`src/rtl/mult_seq_pkg.sv`:
```
// Shared definitions for the sequential shift-add multiplier.
package mult_seq_pkg;

    localparam int MULT_WIDTH = 16;

    typedef enum logic [1:0] {
        ST_IDLE = 2'd0,
        ST_RUN  = 2'd1,
        ST_DONE = 2'd2
    } state_t;

endpackage

```
`src/rtl/mult_seq_cla_n.sv`:
```
// WIDTH-bit adder built from chained 4-bit carry-lookahead slices.
module cla_n #(
    parameter int WIDTH = 16
) (
    input  logic [WIDTH-1:0] A,
    input  logic [WIDTH-1:0] B,
    input  logic             Cin,
    output logic [WIDTH-1:0] S,
    output logic             Cout
);

    localparam int N = WIDTH / 4;

    logic [N:0] w_c;

    assign w_c[0] = Cin;
    assign Cout   = w_c[N];

    for (genvar i = 0; i < N; i++) begin : g_slice
        logic [3:0] w_p;
        logic [3:0] w_g;
        logic [4:0] w_cc;

        assign w_p = A[4*i +: 4] ^ B[4*i +: 4];
        assign w_g = A[4*i +: 4] & B[4*i +: 4];

        assign w_cc[0] = w_c[i];
        assign w_cc[1] = w_g[0]
                       | (w_p[0] & w_cc[0]);
        assign w_cc[2] = w_g[1]
                       | (w_p[1] & w_g[0])
                       | (w_p[1] & w_p[0] & w_cc[0]);
        assign w_cc[3] = w_g[2]
                       | (w_p[2] & w_g[1])
                       | (w_p[2] & w_p[1] & w_g[0])
                       | (w_p[2] & w_p[1] & w_p[0] & w_cc[0]);
        assign w_cc[4] = w_g[3]
                       | (w_p[3] & w_g[2])
                       | (w_p[3] & w_p[2] & w_g[1])
                       | (w_p[3] & w_p[2] & w_p[1] & w_g[0])
                       | (w_p[3] & w_p[2] & w_p[1] & w_p[0] & w_cc[0]);

        assign S[4*i +: 4] = w_p ^ w_cc[3:0];
        assign w_c[i+1]    = w_cc[4];
    end

endmodule

```
`src/rtl/mult_seq.sv`:
```
// Multi-cycle unsigned shift-add multiplier with start/busy/done handshake.
import mult_seq_pkg::*;

module mult_seq #(
    parameter int WIDTH = MULT_WIDTH,
    parameter int CNTW  = 4
) (
    input  logic               clk,
    input  logic               rst,
    input  logic               start,
    input  logic [WIDTH-1:0]   a,
    input  logic [WIDTH-1:0]   b,
    output logic               busy,
    output logic               done,
    output logic [2*WIDTH-1:0] product
);

    localparam logic [CNTW-1:0] LAST = CNTW'(WIDTH - 1);

    state_t             r_state;
    state_t             w_state_nxt;
    logic [WIDTH-1:0]   r_acc;
    logic [WIDTH-1:0]   r_mq;
    logic [WIDTH-1:0]   r_mcand;
    logic [CNTW-1:0]    r_cnt;
    logic [2*WIDTH-1:0] r_product;

    logic               w_load;
    logic               w_step;
    logic               w_last;
    logic [WIDTH-1:0]   w_sum;
    logic               w_cout;
    logic [WIDTH-1:0]   w_acc_nxt;
    logic [WIDTH-1:0]   w_mq_nxt;

    cla_n #(.WIDTH(WIDTH)) u_cla (
        .A    (r_acc),
        .B    (r_mcand),
        .Cin  (1'b0),
        .S    (w_sum),
        .Cout (w_cout)
    );

    // Adder carry-out becomes the shift-in bit, so nothing is lost.
    always_comb begin
        w_acc_nxt = {1'b0, r_acc[WIDTH-1:1]};
        w_mq_nxt  = {r_acc[0], r_mq[WIDTH-1:1]};
        if (r_mq[0]) begin
            w_acc_nxt = {w_cout, w_sum[WIDTH-1:1]};
            w_mq_nxt  = {w_sum[0], r_mq[WIDTH-1:1]};
        end
    end

    always_comb begin
        w_state_nxt = r_state;
        w_load      = 1'b0;
        w_step      = 1'b0;
        w_last      = 1'b0;
        unique case (r_state)
            ST_IDLE, ST_DONE: begin
                if (start) begin
                    w_state_nxt = ST_RUN;
                    w_load      = 1'b1;
                end else begin
                    w_state_nxt = ST_IDLE;
                end
            end
            ST_RUN: begin
                w_step = 1'b1;
                if (r_cnt == LAST) begin
                    w_last      = 1'b1;
                    w_state_nxt = ST_DONE;
                end
            end
            default: w_state_nxt = ST_IDLE;
        endcase
    end

    always_ff @(posedge clk) begin
        if (rst) begin
            r_state <= ST_IDLE;
        end else begin
            r_state <= w_state_nxt;
        end
    end

    always_ff @(posedge clk) begin
        if (rst) begin
            r_acc     <= '0;
            r_mq      <= '0;
            r_mcand   <= '0;
            r_cnt     <= '0;
            r_product <= '0;
        end else if (w_load) begin
            r_acc   <= '0;
            r_mq    <= b;
            r_mcand <= a;
            r_cnt   <= '0;
        end else if (w_step) begin
            r_acc <= w_acc_nxt;
            r_mq  <= w_mq_nxt;
            r_cnt <= r_cnt + CNTW'(1);
            if (w_last) begin
                r_product <= {w_acc_nxt, w_mq_nxt};
            end
        end
    end

    assign busy    = (r_state == ST_RUN);
    assign done    = (r_state == ST_DONE);
    assign product = r_product;

endmodule

```
`config.mk`:
```
export PLATFORM = asap7
export DESIGN_NAME = mult_seq
export DESIGN_NICKNAME = d
export VERILOG_FILES = /design/src/rtl/mult_seq_pkg.sv /design/src/rtl/mult_seq_cla_n.sv /design/src/rtl/mult_seq.sv
export SDC_FILE = /design/constraint.sdc
export NUM_CORES = 1
export LEC_CHECK = 0
export ABC_AREA = 1
export BUFFER_PORTS_ARGS = -buffer_cell BUFx2_ASAP7_75t_R
export CAP_MARGIN = 25
export CORE_MARGIN = 1.2
export CORE_UTILIZATION = 25
export CORNER = TC
export DETAILED_ROUTE_END_ITERATION = 10
export GPL_ROUTABILITY_DRIVEN = 0
export PLACE_DENSITY = 0.55
export RECOVER_POWER = 25
export SETUP_SLACK_MARGIN = 30.0
export SYNTH_ARGS = -nofsm -noshare
export SYNTH_HDL_FRONTEND = slang
export SYNTH_HIERARCHICAL = 1
export SYNTH_MINIMUM_KEEP_SIZE = 0
export SYNTH_SLANG_ARGS = --single-unit
```
`constraint.sdc`:
```
# times in ps, capacitances in fF
create_clock -name clk -period 360 [get_ports clk]
set_clock_uncertainty 20 [all_clocks]
set_input_delay 36 -clock clk [delete_from_list [all_inputs] [get_ports clk]]
set_output_delay 36 -clock clk [all_outputs]
set_load 1 [all_outputs]
```
==> flow_metrics.tcl, run 1 <==
set metrics [dict create \
    slew_headroom_pct 57.9 \
    grt_max_degree 53 \
    ys_ff_latch 86 \
    maxCapViolCount 0 \
    synth_top_cell_by_area "DFFHQNx1" \
    fillers 1445 \
    status "finished with violations" \
    pwr-share-comb_pct 25.3 \
    synth_top_area_share_pct 33.1 \
    arrival_ps 440 \
    areaGrowthSynthToFinish_pct 24.1 \
    first_global_vias 4929 \
    critPathMaxFanout 2 \
    violations "negative setup slack" \
    switchingPower_w 0.000217 \
    timing.final.crit_period_ps 408 \
    syn_area_um2 75.7 \
    clock_latency_ps 68 \
    p_int_w 0.000504 \
    dr_total_vias 5274 \
    power.density_nw_per_um2 7680 \
    cts_tree "done" \
    fin_ws_ps -47.6 \
    netlist_top_cells_count "INVx1, NAND2x1, DFFHQNx1" \
    grt_usage_pct 4.78 \
    m2_length_um 719 \
    clock_path_buffers 2 \
    syn_area_per_cell_um2 0.119 \
    core_area_um2 295 \
    m4RoutedLength_um 68 \
    startpoint_type "flop" \
    clkSinkCount 86 \
    yosys_most_used_dff "DFFHQNx1" \
    drt_iter0_drc 71 \
    antenna_left 0 \
    io_pins 69 \
    ys_warn_count 33 \
    multiInputGateArea_um2 42.3 \
    synth.top_cells.by_area "DFFHQNx1, NAND2x1, OAI21x1, OA21x2, INVx1" \
    portBuffers 68 \
    clockRootBuffer "BUFx4" \
    grt_pass1_wl_mm 2.42 \
    seq_area_um2 25.1 \
    crit_type "flop to flop" \
    irDropWorstVdd_mv 2.34 \
    power.leakage_nw 84.3 \
    rsz0062_at_grt "true" \
    nets 846 \
    fp.dieW_um 19.8 \
    initial_core_util_pct 25.7 \
    synth-seq-area-share_pct 33.1 \
    fin_area_um2 93.9 \
    first_pass_iters 3 \
    cts.htree.levels 3 \
    num_rows 63 \
    dieArea_um2 392 \
    wirelength_mm 1.48 \
    synth_cell_types 32 \
    synth.most_common_cell "INVx1" \
    p_seq_share_pct 43.0 \
    syn_inst 638 \
    drcViolationCount 0 \
    maxSlewViolCount 0 \
    die_h_um 19.8 \
    whs_ps 2.74 \
    viasPerCell 5.65 \
    min_path_type "primary input to flop" \
    fin_total_pwr_w 0.000721 \
    end_kind "flop" \
    dpl.hpwl_mm 1.12 \
    dr_wl_m3_um 635 \
    finalHoldViolCount 0 \
    avgRoutedWirePerCell_um 1.59 \
    syn_nets 682 \
    antennaDiodeCount 0 \
    required_ps 393 \
    grt-ovfl-total 0 \
    final.setup.tns_ps -591 \
    netSwitchingFraction_pct 30.1 \
    worstMarginPinSlew_ps 135 \
    dpl-instance-area_um2 86.1 \
    setup_viol 22 \
    timing.fmax_ghz 2.45 \
    power_frac_clock_pct 31.7 \
    async_flop_share_pct 0 \
    drive_above_1_share_pct 39.7 \
    cts.reportedPaths.clkPinSlew_ps 29 \
    cts_buffers 9 \
    timing.final.crit_share_pct 113 \
]
flip-flops by register name, indices dropped and copies added, names as in the netlist:
register / flops
r_state: 2
r_cnt: 4
r_mq: 16
product: 32
r_acc: 16
r_mcand: 16
cell families after synthesis:
family	synth area share, %
flip-flops	33.1
other	0.0578
AND/OR/NAND/NOR	23.5
adder cells (fa/ha/maj)	2.60
XOR/XNOR	3.84
AO/OA/AOI/OAI	26.0
buffers and inverters	10.9
power by group through the flow:
stage | combinational [W] | sequential [W] | clock (W)
floorplan | 0.000141 | 0.000321 | 0
global placement | 0.000170 | 0.000322 | 0
detailed placement | 0.000171 | 0.000322 | 0
CTS | 0.000183 | 0.000310 | 0.000232
global route | 0.000193 | 0.000311 | 0.000241
finish | 0.000183 | 0.000310 | 0.000229
what timing repair did:
action	in CTS	in global routing
hold buffers	61	3
pin swaps	17	12
setup buffers	3	1
hold endpoints to repair	42	3
setup endpoints to repair	30	30
gates resized for setup	2	2
worst paths after layout:
kind	depth (start not counted)	end	start	slack [ps]
max	16	r_acc[6]	r_acc[0]	-48
min reg2reg	1	r_cnt[3]	r_cnt[3]	35
max reg2reg	16	r_acc[6]	r_acc[0]	-48
min	3	product[28]	rst	3
worst max-delay path: stages, from the launching register on:
cell and delay [ps]:
DFFHQNx1 62, INVx2 13, FAx1 21, BUFx3 28, INVx5 8, NOR2x2 10, INVx2 8, AOI21x1 12
OAI21x1 19, FAx1 25, INVx1 17, FAx1 32, FAx1 27, XOR2x2 39, OA21x2 23, NOR2x1 13
NOR2x1 14
per-stage QoR:
step	setup WS, ps	utilization (%)	instances
finish	-47.6	31.8	933
floorplan	-50.5	-	638
global placement	-43.6	29.2	849
global route	-66.9	31.8	933
detailed placement	-49.0	29.2	849
CTS	-50.6	31.7	929
final cells by class:
class	count	share of cell area (%)
tie	1	0.0466
inverter	127	6.13
timing repair buffer	184	15.3
multi-input combinational	393	45.1
sequential	86	26.7
tap	126	3.91
clock inverter	3	0.559
clock buffer	13	2.21
metal layers:
metal | part of all wire (%) | track usage (%) | up-vias
M3 | 43 | 8.39 | 154
M4 | 4.6 | 1.16 | 48
M6 | 0 | 0 | 0
M1 | - | - | 2272
M7 | 0 | 0 | -
M2 | 49 | 12.2 | 2800
M5 | 3.7 | 1.76 | 0
cell usage in the layout (no fill, tap or decap), types with 10 or more instances in the layout:
master,instances
NAND2x1,90
AOI21x1,43
INVx2,10
AND2x2,14
OAI21x1,63
XOR2x2,15
AND3x1,16
DFFHQNx1,86
BUFx2,133
NOR2x1,46
INVx1,116
OA21x2,62
BUFx3,48
Note: power is estimated with default switching activity, not from simulation.
==> run 2: changes to the inputs <==
--- a/config.mk
+++ b/config.mk
@@ -5,7 +5,7 @@
 export SDC_FILE = /design/constraint.sdc
 export NUM_CORES = 1
 export LEC_CHECK = 0
-export ABC_AREA = 1
+export ABC_AREA = 0
 export BUFFER_PORTS_ARGS = -buffer_cell BUFx2_ASAP7_75t_R
 export CAP_MARGIN = 25
 export CORE_MARGIN = 1.2
@@ -13,9 +13,10 @@
 export CORNER = TC
 export DETAILED_ROUTE_END_ITERATION = 10
 export GPL_ROUTABILITY_DRIVEN = 0
-export PLACE_DENSITY = 0.55
+export GPL_TIMING_DRIVEN = 0
+export PLACE_DENSITY = 0.56
 export RECOVER_POWER = 25
-export SETUP_SLACK_MARGIN = 30.0
+export SETUP_SLACK_MARGIN = 40.0
 export SYNTH_ARGS = -nofsm -noshare
 export SYNTH_HDL_FRONTEND = slang
 export SYNTH_HIERARCHICAL = 1
==> run 2 against run 1 <==
The run still ends with negative setup slack unresolved. Sequential power barely moved. Maximum frequency shrank 3.0%. Critical path type unchanged. First-iteration DRC count grew 51%. Via count shrank 13%. Clock power is 3% lower. Register-to-register slack got worse by 13 ps. Worst hold slack got worse by 0.21 ps. Global-route usage grew 0.22 points. Cell count shrank 22%. Sequential share of layout area rose by 5.8 points. Area after synthesis decreased by 16%. Wire length is 5.5% lower.
==> flow_metrics.tcl, run 2 <==
set metrics [dict create \
    status "finished with violations" \
    violations "negative setup slack" \
    fin_cells 732 \
    power.leakage_nw 73.0 \
    dr_wl_m3_um 635 \
    maxCapViolCount 0 \
    timing.final.crit_share_pct 117 \
    first_pass_iters 3 \
    irDropWorstVdd_mv 3.67 \
    cts.reportedPaths.clkPinSlew_ps 27 \
    p_seq_share_pct 47.4 \
    worstMarginPinSlew_ps 64.9 \
    final_cell_mix "BUFx2, INVx1, DFFHQNx1" \
    finalHoldViolCount 0 \
    cts_tree "done" \
    synth_top_area_share_pct 39.4 \
    syn_inst 496 \
    portBuffers 67 \
    io_pins 69 \
    drt_iter0_drc 107 \
    synth-seq-area-share_pct 39.4 \
    dr_total_vias 4572 \
    clock_latency_ps 66 \
    critPathMaxFanout 4 \
    num_rows 58 \
    dpl-instance-area_um2 71.9 \
    slowest_stage "DFFHQNx1" \
    avgRoutedWirePerCell_um 1.91 \
    worstPathBufferInverterCount 3 \
    synth_top_cell_by_area "DFFHQNx1" \
    min_path_type "primary input to flop" \
    clockRootBuffer "BUFx4" \
    fp.dieW_um 18.3 \
    ys_warn_count 33 \
    netlist_top_cells_count "INVx1, DFFHQNx1, OA211x2" \
    setup_viol 24 \
    grt_max_degree 15 \
    wirelength_mm 1.40 \
    synth.top_cells.by_area "DFFHQNx1, OA211x2, INVx1, NAND2x1, AO21x1" \
    drive_above_1_share_pct 49.0 \
    power_frac_clock_pct 34.0 \
    place_inst 679 \
    synth_cell_types 34 \
    initial_core_util_pct 25.6 \
    layout_commonest_cell "BUFx2" \
    cpPeakStageDelay_ps 62 \
    final.setup.tns_ps -913 \
    dieArea_um2 337 \
    areaGrowthSynthToFinish_pct 21.1 \
    first_global_vias 4243 \
    routed.top_layer "M5" \
    ys_ff_latch 86 \
    syn_area_per_cell_um2 0.128 \
    fin_ws_ps -60.3 \
    place_ws_ps -73.2 \
    post-route-util_pct 31.0 \
    p_int_w 0.000480 \
    startpoint_type "flop" \
    cts_buffers 9 \
    rsz0062_at_grt "true" \
    async_flop_share_pct 0 \
    yosys_most_used_dff "DFFHQNx1" \
    synth.most_common_cell "INVx1" \
    slew_headroom_pct 79.7 \
    end_kind "flop" \
    timing.final.crit_period_ps 420 \
    syn_area_um2 63.6 \
    drcViolationCount 0 \
    clock_path_buffers 2 \
    fillers 1218 \
    switchingPower_w 0.000171 \
    path_delay_family "compound AO/OA/AOI/OAI gates" \
    dpl.hpwl_mm 1.05 \
    timing.fmax_ghz 2.38 \
    antenna_left 0 \
    die_h_um 18.3 \
    grt_usage_pct 5.00 \
    power.density_nw_per_um2 8450 \
    crit_chain "INVx2 > FAx1 > INVx3 > MAJx2 > OA21x2 > OA211x2 > OR2x2 > BUFx6f > AND3x1 > NOR2x1 > FAx1 > XOR2x2 > AO21x1 > OA211x2" \
    pwr-share-comb_pct 18.6 \
    arrival_ps 453 \
    viasPerCell 6.25 \
    required_ps 393 \
    grt_pass1_wl_mm 2.17 \
    clkSinkCount 86 \
    maxSlewViolCount 0 \
    crit_type "flop to flop" \
    fin_area_um2 77.0 \
    grt-ovfl-total 0 \
    largest_reg_flops 32 \
    netSwitchingFraction_pct 26.3 \
    core_area_um2 249 \
    cts.htree.levels 3 \
    m4RoutedLength_um 100 \
    syn_nets 540 \
    nets 655 \
    m2_length_um 622 \
    antennaDiodeCount 0 \
]
## run 2: cell count changes after synthesis, sizes merged, moves of 28 or more
cell	change
INV	-28
OA21	-58
NAND2	-60
OA211	+66
OAI21	-62
AOI21	-28
AO21	+28
NOR2	-51
## run 2: power by group through the flow
stage,Sequential (W),Combinational [W],Clock (W)
after floorplan,0.000319,0.0000945,0
after CTS,0.000308,0.000120,0.000223
after global routing,0.000309,0.000128,0.000231
after global placement,0.000321,0.000113,0
after detailed placement,0.000320,0.000113,0
final,0.000308,0.000121,0.000221
## run 2: what timing repair did
item | in CTS | in global routing
pin swaps | 14 | 12
endpoints found under the hold margin | 16 | 10
hold buffers | 23 | 10
setup buffers | 3 | 1
setup endpoints to repair | 28 | 31
gates resized for setup | 3 | 0
## run 2: through the flow
stage               power [W]  hold WS (ps)
CTS                  0.000651       0.00713
detailed placement   0.000433          38.2
finish               0.000651          2.52
global route         0.000668         0.343
global placement     0.000433          37.9
floorplan            0.000414          36.0
## run 2: layer usage
metal  up-vias  GRT usage (%)
M4          41           2.02
M2        2504           11.9
M6           0              0
M1        1840              -
M3         187           9.27
M5           0           1.27
M7           -              0
## run 2: area by class of cell
type	count	area, um2	area share, %
tie	1	0.0437	0.0568
buffer	33	2.97	3.86
clock inverter	2	0.175	0.227
timing repair buffer	104	7.70	9.99
tap	116	3.38	4.39
multi-input combinational	277	31.1	40.4
inverter	99	4.43	5.75
sequential	86	25.1	32.6
clock buffer	14	2.14	2.78
## run 2: final timing paths
check	cells past startpoint	startpoint	slack, ps	end
worst max-delay path	14	r_acc[0]	-60	r_acc[12]
worst min-delay path	5	b[6]	3	r_mq[6]
worst max register to register	14	r_acc[0]	-60	r_acc[12]
worst min register to register	1	r_mq[10]	37	r_mq[10]
## run 2: cell families (layout without fill, tap and decap cells)
kind of cell / after synthesis / after routing / synth area share (%)
AO/OA/AOI/OAI: 140 / 140 / 25.1
buffers and inverters: 132 / 252 / 11.6
AND/OR/NAND/NOR: 100 / 100 / 14.2
flip-flops: 86 / 86 / 39.4
XOR/XNOR: 21 / 21 / 5.32
adder cells (fa/ha/maj): 16 / 16 / 4.33
other: 1 / 1 / 0.0688
## run 2: tightest hold or removal path: stages
cell and delay (ps):
BUFx2 15, BUFx2 17, INVx1 6, AO221x1 22
AOI21x1 8
==> run 3: changes to the inputs <==
--- a/config.mk
+++ b/config.mk
@@ -6,7 +6,7 @@
 export NUM_CORES = 1
 export LEC_CHECK = 0
 export ABC_AREA = 0
-export BUFFER_PORTS_ARGS = -buffer_cell BUFx2_ASAP7_75t_R
+export BUFFER_PORTS_ARGS = -buffer_cell BUFx4_ASAP7_75t_R
 export CAP_MARGIN = 25
 export CORE_MARGIN = 1.2
 export CORE_UTILIZATION = 25
@@ -17,6 +17,7 @@
 export PLACE_DENSITY = 0.56
 export RECOVER_POWER = 25
 export SETUP_SLACK_MARGIN = 40.0
+export SLEW_MARGIN = 20
 export SYNTH_ARGS = -nofsm -noshare
 export SYNTH_HDL_FRONTEND = slang
 export SYNTH_HIERARCHICAL = 1
==> run 3 against run 2 <==
The run still ends with negative setup slack unresolved. Utilization grew 0.36 points. Clock power fell by 5%. Cell area rose by 1.2%. Clock-buffer cell count fell by 1. Power shrank 1.5%. Critical path depth did not move. Wire length up 1.6%. Critical path type unchanged. Sequential power hardly changed. Non-clock buffer count shrank 13. Sequential share of layout area decreased by 0.37 points.
==> flow_metrics.tcl, run 3 (synthesized netlist as in run 2, its figures left out) <==
set metrics [dict create \
    grt_max_degree 15 \
    timing.final.crit_share_pct 117 \
    die_h_um 18.3 \
    fp.dieW_um 18.3 \
    arrival_ps 454 \
    p_seq_share_pct 48.1 \
    switchingPower_w 0.000169 \
    clock_path_buffers 2 \
    slew_headroom_pct 79.5 \
    dieArea_um2 337 \
    num_rows 58 \
    grt_usage_pct 5.15 \
    clock_latency_ps 67 \
    drt_iter0_drc 127 \
    cts.htree.levels 3 \
    post-route-util_pct 31.3 \
    cts_tree "done" \
    largest_reg_flops 32 \
    finalHoldViolCount 0 \
    power.density_nw_per_um2 8230 \
    drive_above_1_share_pct 47.9 \
    drcViolationCount 0 \
    pwr-share-comb_pct 19.0 \
    avgRoutedWirePerCell_um 1.97 \
    dr_total_vias 4528 \
    layout_commonest_cell "INVx1" \
    rsz0062_at_grt "true" \
    clockRootBuffer "BUFx4" \
    slowest_stage "DFFHQNx1" \
    multiInputGateArea_um2 31.1 \
    required_ps 393 \
    antennaDiodeCount 0 \
    power_frac_clock_pct 32.9 \
    nets 642 \
    dpl.hpwl_mm 1.07 \
    worstMarginPinSlew_ps 65.6 \
    fin_area_um2 77.9 \
    place_ws_ps -72.3 \
    netSwitchingFraction_pct 26.4 \
    areaGrowthSynthToFinish_pct 22.5 \
    dpl-instance-area_um2 73.8 \
    critPathMaxFanout 3 \
    cts_buffers 9 \
    status "finished with violations" \
    timing.final.crit_period_ps 421 \
    fin_ws_ps -60.6 \
    first_global_vias 4348 \
    crit_type "flop to flop" \
    setup_viol 24 \
    antenna_left 0 \
    grt_pass1_wl_mm 2.24 \
    cpPeakStageDelay_ps 62 \
    violations "negative setup slack" \
    core_area_um2 249 \
    r2r_slack_ps -61 \
    startpoint_type "flop" \
    io_pins 69 \
    first_pass_iters 4 \
    initial_core_util_pct 25.6 \
    grt-ovfl-total 0 \
    crit_chain "INVx2 > FAx1 > INVx3 > MAJx2 > OA21x2 > OA211x2 > OR2x2 > BUFx6f > AND3x1 > NOR2x1 > FAx1 > XOR2x2 > AO21x1 > OA211x2" \
    maxCapViolCount 0 \
    irDropWorstVdd_mv 2.69 \
    maxSlewViolCount 0 \
    viasPerCell 6.30 \
    power.leakage_nw 77.1 \
    p_int_w 0.000472 \
    clkSinkCount 86 \
    seq_area_um2 25.1 \
    portBuffers 67 \
    timing.fmax_ghz 2.38 \
    wirelength_mm 1.42 \
    fillers 1170 \
    final_cell_mix "INVx1, DFFHQNx1, BUFx4" \
    min_path_type "primary input to flop" \
    cts.reportedPaths.clkPinSlew_ps 28 \
    end_kind "flop" \
]
==> run 3: final cells by class <==
| type | instances | area share [%] |
|---|---|---|
| Sequential cell | 86 | 32.2 |
| Clock buffer | 13 | 2.49 |
| Clock inverter | 3 | 0.318 |
| Buffer | 33 | 3.80 |
| Tap cell | 116 | 4.34 |
| Multi-Input combinational cell | 277 | 39.9 |
| Timing Repair Buffer | 91 | 11.2 |
| Inverter | 99 | 5.69 |
| Tie cell | 1 | 0.0561 |
==> run 3: power groups by stage <==
stage          clock, W  combinational (W)  sequential (W)
6_report       0.000211           0.000122        0.000308
5_1_grt        0.000223           0.000128        0.000309
4_1_cts        0.000215           0.000122        0.000308
3_5_place_dp          0           0.000117        0.000320
3_3_place_gp          0           0.000116        0.000320
2_1_floorplan         0          0.0000945        0.000319
==> run 3: metal layers <==
layer,up-vias,track usage (%),wire [um]
M7,-,0,0
M6,0,0,0
M5,0,1.65,51
M4,55,1.80,93
M3,182,9.63,655
M2,2477,12.2,620
M1,1814,-,-
==> run 3: worst max-delay path: cells and delay by family, from the launching register on <==
| family | cells | cell delay [ps] |
|---|---|---|
| AO/OA/AOI/OAI | 4 | 107 |
| adder cells (fa/ha/maj) | 3 | 80 |
| AND/OR/NAND/NOR | 3 | 57 |
| flip-flops | 1 | 62 |
| buffers and inverters | 3 | 44 |
| XOR/XNOR | 1 | 37 |
==> run 3: worst paths after layout <==
path,startpoint,endpoint,cells after the start
min,b[11],r_mq[11],5
max reg2reg,r_acc[0],product[28],14
min reg2reg,r_mq[1],r_mq[1],1
max,r_acc[0],product[28],14
==> run 3: timing repair <==
item,in CTS,in global routing
endpoints found under the hold margin,16,1
setup buffers,4,2
pin swaps,15,20
resized for setup,2,2
hold buffers,17,1
gates cloned,0,0
setup endpoints to repair,29,29
==> run 3: stage by stage <==
step	TNS, ps	cells	hold slack [ps]	power, W
final	-1125	719	6.92	0.000641
after global routing	-1419	719	3.38	0.000661
after CTS	-1041	716	0.772	0.000645
after detailed placement	-1192	679	38.1	0.000437
after global placement	-1124	679	37.5	0.000436
after floorplan	-721	496	36.0	0.000414
